`config.mk`:
```
export PLATFORM = ihp-sg13g2
export DESIGN_NAME = conv1d_k3_engine
export DESIGN_NICKNAME = d
export VERILOG_FILES = /design/src/rtl/conv1d_k3_engine.sv
export SDC_FILE = /design/constraint.sdc
export NUM_CORES = 1
export LEC_CHECK = 0
export BUFFER_PORTS_ARGS = -buffer_cell sg13g2_buf_2
export CORE_UTILIZATION = 55
export CTS_CLUSTER_DIAMETER = 40
export DETAILED_ROUTE_END_ITERATION = 7
export GPL_ROUTABILITY_DRIVEN = 0
export GPL_TIMING_DRIVEN = 0
export PLACE_DENSITY = 0.76
export SETUP_SLACK_MARGIN = 0.02
export SYNTH_ARGS = -nofsm -noshare
export SYNTH_HDL_FRONTEND = slang
export SYNTH_SLANG_ARGS = --single-unit
```
`constraint.sdc`:
```
create_clock -name clk -period 9.3 [get_ports clk]
set_input_delay 1.86 -clock clk [delete_from_list [all_inputs] [get_ports clk]]
set_output_delay 1.86 -clock clk [all_outputs]
set_load 0.02 [all_outputs]
```
`src/rtl/conv1d_k3_engine.sv`:
```
// Three-tap signed 1-D convolution over one captured line, using a single shared
// multiplier over three MAC cycles per output, with arithmetic shift, saturation and optional ReLU.
module conv1d_k3_engine #(
    parameter int DW       = 16,
    parameter int LINE_LEN = 10,
    parameter int SHIFT    = 8,
    parameter int RELU     = 0
) (
    input  logic                       clk,
    input  logic                       reset,
    input  logic                       start,
    input  logic [3*DW-1:0]            w_in,
    output logic                       mem_rd_en,
    input  logic [LINE_LEN*DW-1:0]     line_in,
    output logic                       busy,
    output logic signed [DW-1:0]       out_data,
    output logic                       out_valid,
    output logic [3:0]                 out_idx,
    output logic                       done
);

    localparam int AW = 2*DW + 2;
    localparam logic [3:0] LAST_N = 4'(LINE_LEN - 3);
    localparam logic signed [AW-1:0] MAX_V = {{(AW-DW+1){1'b0}}, {(DW-1){1'b1}}};
    localparam logic signed [AW-1:0] MIN_V = {{(AW-DW+1){1'b1}}, {(DW-1){1'b0}}};

    typedef enum logic [2:0] {S_IDLE, S_LOAD, S_MAC, S_OUT, S_DONE} state_t;

    state_t                 state_q, state_d;
    logic [3:0]             n_q, n_d;
    logic [1:0]             k_q, k_d;
    logic signed [AW-1:0]   acc_q, acc_d;
    logic signed [DW-1:0]   w_q [0:2];
    logic signed [DW-1:0]   w_d [0:2];
    logic signed [DW-1:0]   x_q [0:LINE_LEN-1];
    logic signed [DW-1:0]   x_d [0:LINE_LEN-1];
    logic signed [DW-1:0]   out_data_q, out_data_d;
    logic [3:0]             out_idx_q, out_idx_d;
    logic                   out_valid_q, out_valid_d;
    logic                   done_q, done_d;
    logic                   mem_rd_en_q, mem_rd_en_d;
    logic                   busy_q, busy_d;

    logic [3:0]             x_idx_s;
    logic signed [DW-1:0]   w_sel_s;
    logic signed [DW-1:0]   x_sel_s;
    logic signed [2*DW-1:0] prod_s;

    // Floor shift (>>> on signed), clamp to DW bits, then optional ReLU.
    function automatic logic signed [DW-1:0] sat_fn(input logic signed [AW-1:0] a);
        logic signed [AW-1:0] s;
        logic signed [DW-1:0] r;
        s = a >>> SHIFT;
        if (s > MAX_V) begin
            r = MAX_V[DW-1:0];
        end else if (s < MIN_V) begin
            r = MIN_V[DW-1:0];
        end else begin
            r = s[DW-1:0];
        end
        if ((RELU == 1) && r[DW-1]) begin
            r = {DW{1'b0}};
        end else begin
            r = r;
        end
        return r;
    endfunction

    // Shared multiplier operand selection for tap k at output position n.
    always_comb begin
        x_idx_s = n_q + 4'(k_q);
        w_sel_s = w_q[k_q];
        x_sel_s = x_q[x_idx_s];
        prod_s  = w_sel_s * x_sel_s;
    end

    // Next-state and next-output computation.
    always_comb begin
        state_d    = state_q;
        n_d        = n_q;
        k_d        = k_q;
        acc_d      = acc_q;
        w_d        = w_q;
        x_d        = x_q;
        out_data_d = out_data_q;
        out_idx_d  = out_idx_q;
        case (state_q)
            S_IDLE: begin
                if (start) begin
                    w_d[0]  = w_in[3*DW-1:2*DW];
                    w_d[1]  = w_in[2*DW-1:DW];
                    w_d[2]  = w_in[DW-1:0];
                    n_d     = 4'd0;
                    k_d     = 2'd0;
                    state_d = S_LOAD;
                end else begin
                    state_d = S_IDLE;
                end
            end
            S_LOAD: begin
                for (int i = 0; i < LINE_LEN; i++) begin
                    x_d[i] = line_in[(LINE_LEN-1-i)*DW +: DW];
                end
                k_d     = 2'd0;
                state_d = S_MAC;
            end
            S_MAC: begin
                acc_d = (k_q == 2'd0) ? AW'(prod_s) : acc_q + AW'(prod_s);
                if (k_q == 2'd2) begin
                    // Result registered here so it is already stable throughout OUT.
                    out_data_d = sat_fn(acc_d);
                    out_idx_d  = n_q;
                    k_d        = 2'd0;
                    state_d    = S_OUT;
                end else begin
                    k_d        = k_q + 2'd1;
                    state_d    = S_MAC;
                end
            end
            S_OUT: begin
                if (n_q == LAST_N) begin
                    state_d = S_DONE;
                end else begin
                    n_d     = n_q + 4'd1;
                    state_d = S_MAC;
                end
            end
            S_DONE: begin
                state_d = S_IDLE;
            end
            default: begin
                state_d = S_IDLE;
            end
        endcase
        mem_rd_en_d = (state_d == S_LOAD);
        out_valid_d = (state_d == S_OUT);
        done_d      = (state_d == S_DONE);
        busy_d      = (state_d != S_IDLE);
    end

    // State and output registers with asynchronous active-low reset.
    always_ff @(posedge clk or negedge reset) begin
        if (!reset) begin
            state_q     <= S_IDLE;
            n_q         <= 4'd0;
            k_q         <= 2'd0;
            acc_q       <= {AW{1'b0}};
            for (int i = 0; i < 3; i++) begin
                w_q[i] <= {DW{1'b0}};
            end
            for (int i = 0; i < LINE_LEN; i++) begin
                x_q[i] <= {DW{1'b0}};
            end
            out_data_q  <= {DW{1'b0}};
            out_idx_q   <= 4'd0;
            out_valid_q <= 1'b0;
            done_q      <= 1'b0;
            mem_rd_en_q <= 1'b0;
            busy_q      <= 1'b0;
        end else begin
            state_q     <= state_d;
            n_q         <= n_d;
            k_q         <= k_d;
            acc_q       <= acc_d;
            w_q         <= w_d;
            x_q         <= x_d;
            out_data_q  <= out_data_d;
            out_idx_q   <= out_idx_d;
            out_valid_q <= out_valid_d;
            done_q      <= done_d;
            mem_rd_en_q <= mem_rd_en_d;
            busy_q      <= busy_d;
        end
    end

    assign mem_rd_en = mem_rd_en_q;
    assign busy      = busy_q;
    assign out_data  = out_data_q;
    assign out_valid = out_valid_q;
    assign out_idx   = out_idx_q;
    assign done      = done_q;

endmodule
```
Word level (Yosys, flattened, before mapping)
Index checks and enable logic that the tools add are counted.
{"block": "totals", "reg_bits": 275, "romBits": 0, "inputBits": 211, "mem_bits_rw": 0, "output_inout_bits": 24, "latch_bits": 0, "memories": 0}
{"block": "op_classes", "multipliers": 1, "n_eq_ne": 10, "add_sub_neg": 4, "n_bitwise": 2, "div": 0, "n_shift": 0, "reduce_logical": 9, "magnitude_cmp": 4, "mux": 19}
{"operator": "16-bit two-way mux", "n": 6}
{"operator": "16-bit binary-select mux with 4-bit select", "n": 1}
{"operator": "34-bit by 32-bit adder with 34-bit output", "n": 1}
{"operator": "34-bit two-way mux", "n": 1}
{"operator": "16-bit binary-select mux with 2-bit select", "n": 1}
{"operator": "16-bit by 16-bit multiplier with 32-bit output", "n": 1}
{"operator": "26-bit by 16-bit greater-than comparator with 1-bit output (second input constant)", "n": 1}
{"operator": "26-bit by 16-bit < comparator with 1-bit output (second input constant)", "n": 1}
{"operator": "3-bit one-hot mux with 4 select lines", "n": 1}
{"operator": "3-bit by 2-bit == test with 1-bit output (second input constant)", "n": 3}
{"operator": "4-bit two-way mux", "n": 2}
{"operator": "4-bit one-hot mux with 2 select lines", "n": 1}
{"operator": "3-bit by 1-bit == test with 1-bit output (second input constant)", "n": 2}
{"operator": "2-bit one-hot mux with 3 select lines", "n": 1}
{"operator": "2-bit AND reduction", "n": 3}
{"operator": "3-bit nonzero test", "n": 2}
{"operator": "5-bit >= comparator (second input constant)", "n": 1}
{"operator": "4-bit inverter with 5-bit output", "n": 1}
{"operator": "4-bit by 1-bit adder with 4-bit output (second input constant)", "n": 1}
{"operator": "4-bit by 2-bit adder with 4-bit output", "n": 1}
{"operator": "4-bit by 3-bit == test with 1-bit output (second input constant)", "n": 1}
{"operator": "2-bit two-way mux", "n": 2}
{"operator": "2-bit inequality test (second input constant)", "n": 2}
{"operator": "3-bit == test (second input constant)", "n": 1}
{"operator": "10 further kinds", "n": 11}

Logic depth before layout (Yosys ltp)
Gate-level depths: netlist of run 1.
{"block": "depth", "depth_word": 11, "depth_mapped": 60}

Least setup slack after synthesis of run 1
No wires, ideal clock.
{"block": "synth_path", "path_kind": "register to register", "startpoint": "register n_q[0]", "endpoint": "register out_data_q[1], in the netlist out_data[1]", "stages_incl_launch_ff": 56, "path_buffers": 15, "arrival_time_ns": 6.341, "t_required_ns": 9.173, "slack_ns": 2.832, "cell_sequence": "dfrbpq_1 -> buf_16 -> a22oi_1 -> buf_4 -> o21ai_1 -> buf_8 -> nand2_2 -> buf_8 -> mux4_1 -> a221oi_1 -> buf_2 -> buf_8 -> nand2b_2 -> xor2_1 -> xor2_1 -> or3_2 -> buf_8 -> and2_2 -> [20 not listed] -> a21o_2 -> a221oi_1 -> a221oi_1 -> buf_4 -> o21ai_1 -> a21o_2 -> a21oi_2 -> o21ai_1 -> a21oi_2 -> o21ai_1 -> nor3_1 -> a221oi_1 -> buf_8 -> and2_2 -> buf_8 -> nor2_2 -> buf_8 -> o21ai_1"}
{"block": "synth_between", "elab_chain_len": 11}
{"element": "start: declaration", "line": "30", "source": "logic [3:0] n_q, n_d;"}
{"element": "start signal: assignment", "line": "162", "source": "n_q <= n_d;"}
{"element": "4-bit by 2-bit adder with 4-bit output *", "line": "71", "source": "x_idx_s = n_q + 4'(k_q);"}
{"element": "4-bit inverter with 5-bit output (implied by the code) *", "line": "73", "source": "x_sel_s = x_q[x_idx_s];"}
{"element": "16-bit binary-select mux with 4-bit select *", "line": "73"}
{"element": "16-bit two-way mux (implied by the code) * (2 in series)", "line": "73"}
{"element": "16-bit by 16-bit multiplier with 32-bit output *", "line": "74", "source": "prod_s = w_sel_s * x_sel_s;"}
{"element": "34-bit by 32-bit adder with 34-bit output", "line": "108", "source": "acc_d = (k_q == 2'd0) ? AW'(prod_s) : acc_q + AW'(prod_s);"}
{"element": "34-bit two-way mux *", "line": "108"}
{"element": "26-bit by 16-bit < comparator with 1-bit output", "line": "56", "source": "end else if (s < MIN_V) begin"}
{"element": "16-bit two-way mux", "line": "56"}
{"element": "16-bit two-way mux *", "line": "54", "source": "if (s > MAX_V) begin"}
{"element": "end signal: assignment", "line": "154", "source": "out_data_q <= {DW{1'b0}};"}
{"element": "end signal: assignment", "line": "167", "source": "out_data_q <= out_data_d;"}
{"element": "end: declaration", "line": "37", "source": "logic signed [DW-1:0] out_data_q, out_data_d;"}
Every way passes the cells marked *; elsewhere a longest branch is shown, timed or not. The select of a mux whose other input is x is not followed.
A chain may end at the register's enable or synchronous reset.

Final worst setup path of run 1
{"block": "layout_path", "startpoint": "register n_q[0]", "endpoint": "register out_data_q[14], in the netlist out_data[14]"}
The elaborated chain is that of the path after synthesis.

==> impl_metrics.yaml, run 1 <==
sta:
  drv_fanout: 0
  finalSetupViolations: 0
  slew_viol_final: 0
  tightest_slew_ns: 0.5088
  finalCritPeriodShare_pct: 93.22
  layout_min_cycle_time_ns: 8.669
  worst_clock_skew_ns: 0.01120
  fmax_ghz: 0.1153
  grt_setup_unrepaired: "false"
  hold_viol_final: 0
  relSlewSlack_pct: 79.71
min_path:
  hp-class: "reg2reg"
synth:
  synth_top_area_share_pct: 23.09
  yosys_warnings: 1
  yosys.area.top_type: "dfrbpq_1"
  netlist_instances: 4424
  syn_avg_cell_area_um2: 13.14
  synth_cell_types: 46
  ys.flop_type: "dfrbpq_1"
  synth_commonest_cells: "nand2_1 (455), o21ai_1 (423), xnor2_1 (402)"
  synth_seq_cells: 274
  synth-seq-area-share_pct: 23.09
  ys_top_cells_by_area: "dfrbpq_1 (23%), xnor2_1 (10%), mux2_1 (8.7%), o21ai_1 (6.6%), nand2_1 (5.7%)"
  synth_most_common_cell: "nand2_1"
  syn_area_um2: 58130
  synth.net_count: 4635
route:
  drt-wirelength-per-cell_um: 31.58
  dr.pass1.iters: 5
  first_iter_violations: 2843
  ant_nets: 0
  vias: 34030
  drc: 0
  routed_via_density: 6.751
  routed_wl_um: 159200
worst_setup_path:
  required_ns: 9.47
  cp.arrival_ns: 8.84
  cp_max_fo: 8
  cp_slowest_cell: "a221oi_1"
  crit_top_cell: "buf_2"
  critical-path-top-delay-family: "buffers and inverters"
  critPathBufInv: 25
  start_kind: "flip-flop"
  slowest_delay_ns: 0.40
  path_class: "reg2reg"
  endpoint_kind: "flip-flop"
cts:
  clk_path_buf_depth: 3
  clk_pin_slew_ns: 0.02
  cts_tree: "built"
  cts_buffers: 62
  insertion_delay_ns: 0.30
  clockRootBuffer: "buf_16"
  clock-sinks: 274
  cts_max_level: 3
floorplanning:
  row_count: 85
  die-width_um: 360.1
  io_pins: 235
  die_h_um: 360.1
  core-area_um2: 104300
  tapCellCount: 0
  dieArea_um2: 129700
  initial_core_util_pct: 55.76
grt:
  grt_pass1_vias: 32240
  grt_antenna_before_repair: 0
  grtUsageTotal_pct: 15.32
  grt_pass1_wl_um: 232200
  gr-total-overflow: 0
  grt_max_degree: 9
finish:
  layout-drive-gt1-share_pct: 13.81
  fill_cells: 5476
  nets: 5211
  layoutNonFillerInstCount: 5040
  areaGrowthSynthToFinish_pct: 13.96
  antenna_cells: 0
  utilization_pct: 63.54
place:
  dp_hpwl_um: 132100
  port_buffers: 234
  place_inst: 4906
status:
  status: "finished clean"
run:
  maxCapViolCount: 0
[registers in the layout (all words and copies together) (netlist names), 2 cells and up]
signal	flops
x_q	160
w_q	48
acc_q	34
out_data	16
n_q	4
out_idx	4
k_q	2
state_q	2
[final timing paths]
check | from | to | slack [ns] | depth (start not counted)
max in group asynchronous | reset | x_q[140] | 5.87 | 7
min | out_data[9] | out_data[9] | 0.28 | 2
min reg2reg | out_data[9] | out_data[9] | 0.28 | 2
max reg2reg | n_q[0] | out_data[14] | 0.63 | 62
max | n_q[0] | out_data[14] | 0.63 | 62
min in group asynchronous | reset | x_q[52] | 2.31 | 3
[metal layers]
metal / global-route usage, % / routed length, um / up-vias
Metal1: - / - / 16480
Metal2: 35.27 / 70780 / 15690
Metal3: 23.86 / 68440 / 1782
Metal4: 3.490 / 19400 / 76
Metal5: 0.05219 / 569 / -
[worst register-to-register path: cells and delay by family, from the launching register on]
family	cells	stage delay (ns)
AO/OA/AOI/OAI	18	2.84
XOR/XNOR	7	1.00
buffers and inverters	25	3.22
flip-flops	1	0.21
multiplexers	1	0.15
AND/OR/NAND/NOR	11	1.14
[per-stage QoR]
stage               TNS (ns)  setup slack, ns  instance area [um^2]  hold slack [ns]
global route               0         0.007780                 66250           0.2930
CTS                        0          0.03825                 65910           0.2832
detailed placement    -6.180          -0.4518                 62050           0.2761
finish                     0           0.6306                 66250           0.2803
global placement           0            1.394                 60250           0.2725
floorplan                  0            2.832                 58130           0.2772
[kinds of logic after synthesis]
logic type | synth area share, %
muxes | 9.105
AOI/OAI and AO/OA | 18.87
DFF | 23.09
buffers and inverters | 11.35
xor gates and xnor gates | 14.01
and+or+nand+nor | 23.58
[area by class of cell]
class,count,area [um^2],area share (%)
Clock buffer,83,3634,5.486
Buffer,519,5928,8.948
Timing Repair Buffer,513,4233,6.390
Inverter,119,665.9,1.005
Clock inverter,21,166.9,0.2520
Multi-Input combinational cell,3511,38190,57.66
Sequential cell,274,13420,20.26
[placed cells by master (no fill, tap or decap), types with 6 or more instances in the layout]
master    instances
or4_1             7
and2_1           73
nor2_2           12
nand2_2          13
nor4_1           30
inv_4             8
xnor2_1         402
nor3_2           12
and3_1           30
xor2_1          159
buf_16           90
nand4_1          52
buf_8            65
buf_1           517
buf_2           368
nor2_1          398
inv_2            15
mux2_1          278
nand3b_1         26
o21ai_1         423
and4_1           21
a22oi_1          95
nand2_1         453
or3_1            28
or2_1            53
a21oi_1         317
buf_4            75
a221oi_1        113
nor2b_1          46
a21oi_2          13
a21o_1          107
nand3_1         129
inv_1           117
nor3_1           99
nand2b_1         91
mux4_1            6
dfrbpq_1        274
[timing repair]
item                       CTS  global route
setup endpoints to repair   17            18
hold buffers                 0             0
pin swaps                    3            30
resized for setup            8            42
setup buffers                2            29
Power of run 1 is left out: the tool's default activity adds up to more than one toggle a clock period on the data nets, which glitch-free logic cannot reach.
==> inputs of run 2 (changes only) <==
--- a/config.mk
+++ b/config.mk
@@ -5,7 +5,7 @@
 export SDC_FILE = /design/constraint.sdc
 export NUM_CORES = 1
 export LEC_CHECK = 0
-export BUFFER_PORTS_ARGS = -buffer_cell sg13g2_buf_2
+export BUFFER_PORTS_ARGS = -buffer_cell sg13g2_buf_1
 export CORE_UTILIZATION = 55
 export CTS_CLUSTER_DIAMETER = 40
 export DETAILED_ROUTE_END_ITERATION = 7
==> impl_metrics.yaml, run 2 (synthesis results as in run 1) <==
worst_setup_path:
  path_class: "reg2reg"
  crit_top_cell: "buf_8"
  crit_start: "k_q[0]"
  cp_slowest_cell: "buf_1"
  endpoint_kind: "flip-flop"
  cp_max_fo: 8
  required_ns: 9.45
  critPathBufInv: 25
  start_kind: "flip-flop"
  r2r-end: "out_data[6]"
  cp.arrival_ns: 8.88
  reg2reg_slack_ns: 0.57
  r2r-start: "k_q[0]"
  critical-path-top-delay-family: "buffers and inverters"
  r2r_cells: 61
  crit_path_end: "out_data[6]"
  slowest_delay_ns: 0.28
  path_depth: 61
floorplanning:
  initial_core_util_pct: 55.76
  row_count: 85
  tapCellCount: 0
  io_pins: 235
  core-area_um2: 104300
  die-width_um: 360.1
  dieArea_um2: 129700
  die_h_um: 360.1
sta:
  hold_viol_final: 0
  tightest_slew_ns: 0.4990
  finalCritPeriodShare_pct: 93.86
  finalSetupViolations: 0
  drv_fanout: 0
  layout_min_cycle_time_ns: 8.729
  worst_clock_skew_ns: 0.01859
  fmax_ghz: 0.1146
  relSlewSlack_pct: 80.10
  slew_viol_final: 0
cts:
  clk_path_buf_depth: 3
  clock-sinks: 274
  cts_max_level: 3
  cts_tree: "built"
  postCtsHoldBufs: 0
  insertion_delay_ns: 0.30
  clockRootBuffer: "buf_16"
  cts_buffers: 59
  clk_pin_slew_ns: 0.02
finish:
  most-common-layout-cells: "buf_1 (748), nand2_1 (453), o21ai_1 (423)"
  antenna_cells: 0
  layout-drive-gt1-share_pct: 9.044
  regMostFlops: "x_q"
  nets: 5207
  areaGrowthSynthToFinish_pct: 12.66
  largest_registers: "x_q x160, w_q x48, acc_q x34"
  mostFrequentLayoutCell: "buf_1"
  utilization_pct: 62.82
  layoutNonFillerInstCount: 5031
  largest_reg_flops: 160
status:
  status: "finished clean"
place:
  port_buffers: 234
  dp_hpwl_um: 131700
  place_inst: 4903
route:
  vias: 34160
  drt-wirelength-per-cell_um: 31.45
  ant_nets: 0
  drc: 0
  first_iter_violations: 3113
  wl_metal4_um: 19230
  dr_wl_metal3_um: 67850
  routed_via_density: 6.789
  dr.pass1.iters: 5
  routed_wl_um: 158200
  wl_metal2_um: 70590
grt:
  grtUsageTotal_pct: 15.19
  grt_pass1_wl_um: 230300
  gr-total-overflow: 0
  grt_max_degree: 9
  grt_antenna_before_repair: 0
  grt_pass1_vias: 31990
run:
  maxCapViolCount: 0
min_path:
  hp-class: "reg2reg"
run 2: layout make-up:
cell class / instances / area, um^2
Sequential cell: 274 / 13420
Fill cell: 5539 / 38770
Inverter: 119 / 665.9
Buffer: 520 / 5931
Clock inverter: 20 / 145.2
Timing Repair Buffer: 511 / 3807
Multi-Input combinational cell: 3511 / 38200
Clock buffer: 76 / 3317
run 2: timing repair:
item | in CTS | in global routing
setup buffers | 0 | 32
pin swaps | 1 | 27
gates resized for setup | 8 | 42
endpoints found under the setup margin | 16 | 18
run 2: worst min path at each step:
stage                 start           end  slack, ns  cells past startpoint
3_5_place_dp   out_data[14]  out_data[14]       0.28                      2
4_1_cts        out_data[14]  out_data[14]       0.28                      2
5_1_grt        out_data[14]  out_data[14]       0.30                      2
3_3_place_gp    out_data[9]   out_data[9]       0.27                      2
2_1_floorplan       x_q[55]       x_q[55]       0.28                      2
6_report       out_data[14]  out_data[14]       0.28                      2
run 2: worst reg2reg max path: cells and delay by family, from the launching register on:
kind / cells / stage delay, ns
flops: 1 / 0.18
simple gates: 8 / 0.74
xor+xnor: 7 / 1.14
compound gates: 21 / 2.87
buf+inv: 25 / 3.64
run 2: routing by layer:
| metal | GRT usage, % | part of all wire, % |
|---|---|---|
| Metal2 | 35.45 | 45 |
| Metal5 | 0.04958 | 0.34 |
| Metal4 | 3.196 | 12 |
| Metal3 | 23.50 | 43 |
run 2: per-stage QoR:
stage / worst slack [ns] / hold slack (ns) / setup TNS [ns] / area [um^2]
2_1_floorplan: 2.832 / 0.2772 / 0 / 58130
3_3_place_gp: 0.6529 / 0.2713 / 0 / 59830
3_5_place_dp: -0.4401 / 0.2757 / -5.628 / 61610
4_1_cts: 0.03679 / 0.2821 / 0 / 65090
5_1_grt: -0.004595 / 0.2969 / -0.004595 / 65490
6_report: 0.5710 / 0.2773 / 0 / 65490
Power of run 2 is left out for the same reason.
==> inputs of run 3 (changes only) <==
--- a/config.mk
+++ b/config.mk
@@ -6,12 +6,12 @@
 export NUM_CORES = 1
 export LEC_CHECK = 0
 export BUFFER_PORTS_ARGS = -buffer_cell sg13g2_buf_1
-export CORE_UTILIZATION = 55
+export CORE_UTILIZATION = 30
 export CTS_CLUSTER_DIAMETER = 40
 export DETAILED_ROUTE_END_ITERATION = 7
 export GPL_ROUTABILITY_DRIVEN = 0
 export GPL_TIMING_DRIVEN = 0
-export PLACE_DENSITY = 0.76
+export PLACE_DENSITY = 0.48
 export SETUP_SLACK_MARGIN = 0.02
 export SYNTH_ARGS = -nofsm -noshare
 export SYNTH_HDL_FRONTEND = slang
==> impl_metrics.yaml, run 3 (synthesis results as in run 1) <==
finish:
  layoutNonFillerInstCount: 5090
  layout-drive-gt1-share_pct: 9.980
  stdcell_area_um2: 67270
  regMostFlops: "x_q"
  areaGrowthSynthToFinish_pct: 15.72
  most-common-layout-cells: "buf_1 (750), nand2_1 (453), o21ai_1 (423)"
  antenna_cells: 0
  nets: 5245
  mostFrequentLayoutCell: "buf_1"
  utilization_pct: 34.89
  largest_registers: "x_q x160, w_q x48, acc_q x34"
  largest_reg_flops: 160
sta:
  finalCritPeriodShare_pct: 93.36
  worst_clock_skew_ns: 0.02801
  tightest_slew_ns: 0.5468
  hold_viol_final: 0
  fmax_ghz: 0.1152
  slew_viol_final: 0
  layout_min_cycle_time_ns: 8.683
  grt_setup_unrepaired: "false"
  relSlewSlack_pct: 78.19
  finalSetupViolations: 0
  timing.hold.ws_ns: 0.2760
  drv_fanout: 1
grt:
  grt_antenna_before_repair: 2
  grt_max_degree: 17
  gr-total-overflow: 0
  grt_pass1_vias: 32950
  grt_pass1_wl_um: 256700
  grtUsageTotal_pct: 10.22
worst_setup_path:
  endpoint_kind: "flip-flop"
  r2r_cells: 65
  cp.arrival_ns: 8.88
  slowest_delay_ns: 0.26
  crit_top_cell: "buf_2"
  cp_max_fo: 8
  path_class: "reg2reg"
  cp_slowest_cell: "a221oi_1"
  start_kind: "flip-flop"
  required_ns: 9.50
route:
  drc: 0
  dr.pass1.iters: 5
  routed_wl_um: 182100
  routed_via_density: 6.630
  first_iter_violations: 2451
  vias: 33750
  drt-wirelength-per-cell_um: 35.77
  ant_nets: 0
cts:
  cts_tree: "built"
  cts_max_level: 4
  clk_pin_slew_ns: 0.02
  clockRootBuffer: "buf_16"
  clock-sinks: 274
  clk_path_buf_depth: 3
  insertion_delay_ns: 0.35
  postCtsHoldBufs: 0
  cts_buffers: 83
floorplanning:
  die_h_um: 475.2
  tapCellCount: 0
  dieArea_um2: 225800
  row_count: 116
  initial_core_util_pct: 30.15
  io_pins: 235
  core-area_um2: 192800
  die-width_um: 475.2
status:
  status: "complete, but fails checks"
  violations: "fanout limit"
min_path:
  hp-class: "reg2reg"
  whs_path_depth: 2
place:
  dpl_cell_area_um2: 61600
  port_buffers: 234
  dp_hpwl_um: 154100
  place_inst: 4902
run:
  maxCapViolCount: 0
run 3: cell types whose count changed in the layout (fill, tap and decap cells not counted), sizes merged:
cell,delta
buf,+52
inv,+7
run 3: final cells by class:
class,instances,area [um^2]
inverters,119,665.9
clock inverters,27,188.7
flip-flops and latches,274,13420
clock buffers,114,4866
multi-input cells,3511,38190
repair buffers,526,4004
plain buffers,519,5928
fillers,12810,125500
run 3: timing repair:
action,CTS,global route
gates resized for setup,18,42
pin swaps,5,33
setup endpoints to repair,19,17
setup buffers,4,44
run 3: through the flow:
| step | setup slack (ns) | TNS (ns) |
|---|---|---|
| 2_1_floorplan | 2.832 | 0 |
| 3_3_place_gp | -0.001886 | -0.009875 |
| 3_5_place_dp | -0.7822 | -11.24 |
| 4_1_cts | 0.03808 | 0 |
| 5_1_grt | 0.01811 | 0 |
| 6_report | 0.6172 | 0 |
run 3: final timing paths:
path	endpoint	slack, ns	startpoint
max in group asynchronous	x_q[127]	5.71	reset
worst max-delay path	out_data[2]	0.62	n_q[2]
worst min register to register	out_data[8]	0.28	out_data[8]
worst max register to register	out_data[2]	0.62	n_q[2]
min in group asynchronous	acc_q[6]	2.19	reset
worst min-delay path	out_data[8]	0.28	out_data[8]
run 3: critical path: cells and delay by family (launching register included):
| kind | cells | cell delay, ns |
|---|---|---|
| AO/OA/AOI/OAI | 19 | 2.68 |
| AND/OR/NAND/NOR | 14 | 1.50 |
| buffers and inverters | 27 | 3.44 |
| flip-flops | 1 | 0.21 |
| XOR/XNOR | 5 | 0.72 |
run 3: layer usage:
metal	GRT usage [%]	wire, um	vias to the layer above
Metal1	-	-	16570
Metal2	23.67	85530	15910
Metal5	0	362	-
Metal4	0.9781	13930	52
Metal3	16.88	82270	1216
Power of run 3 is left out for the same reason.
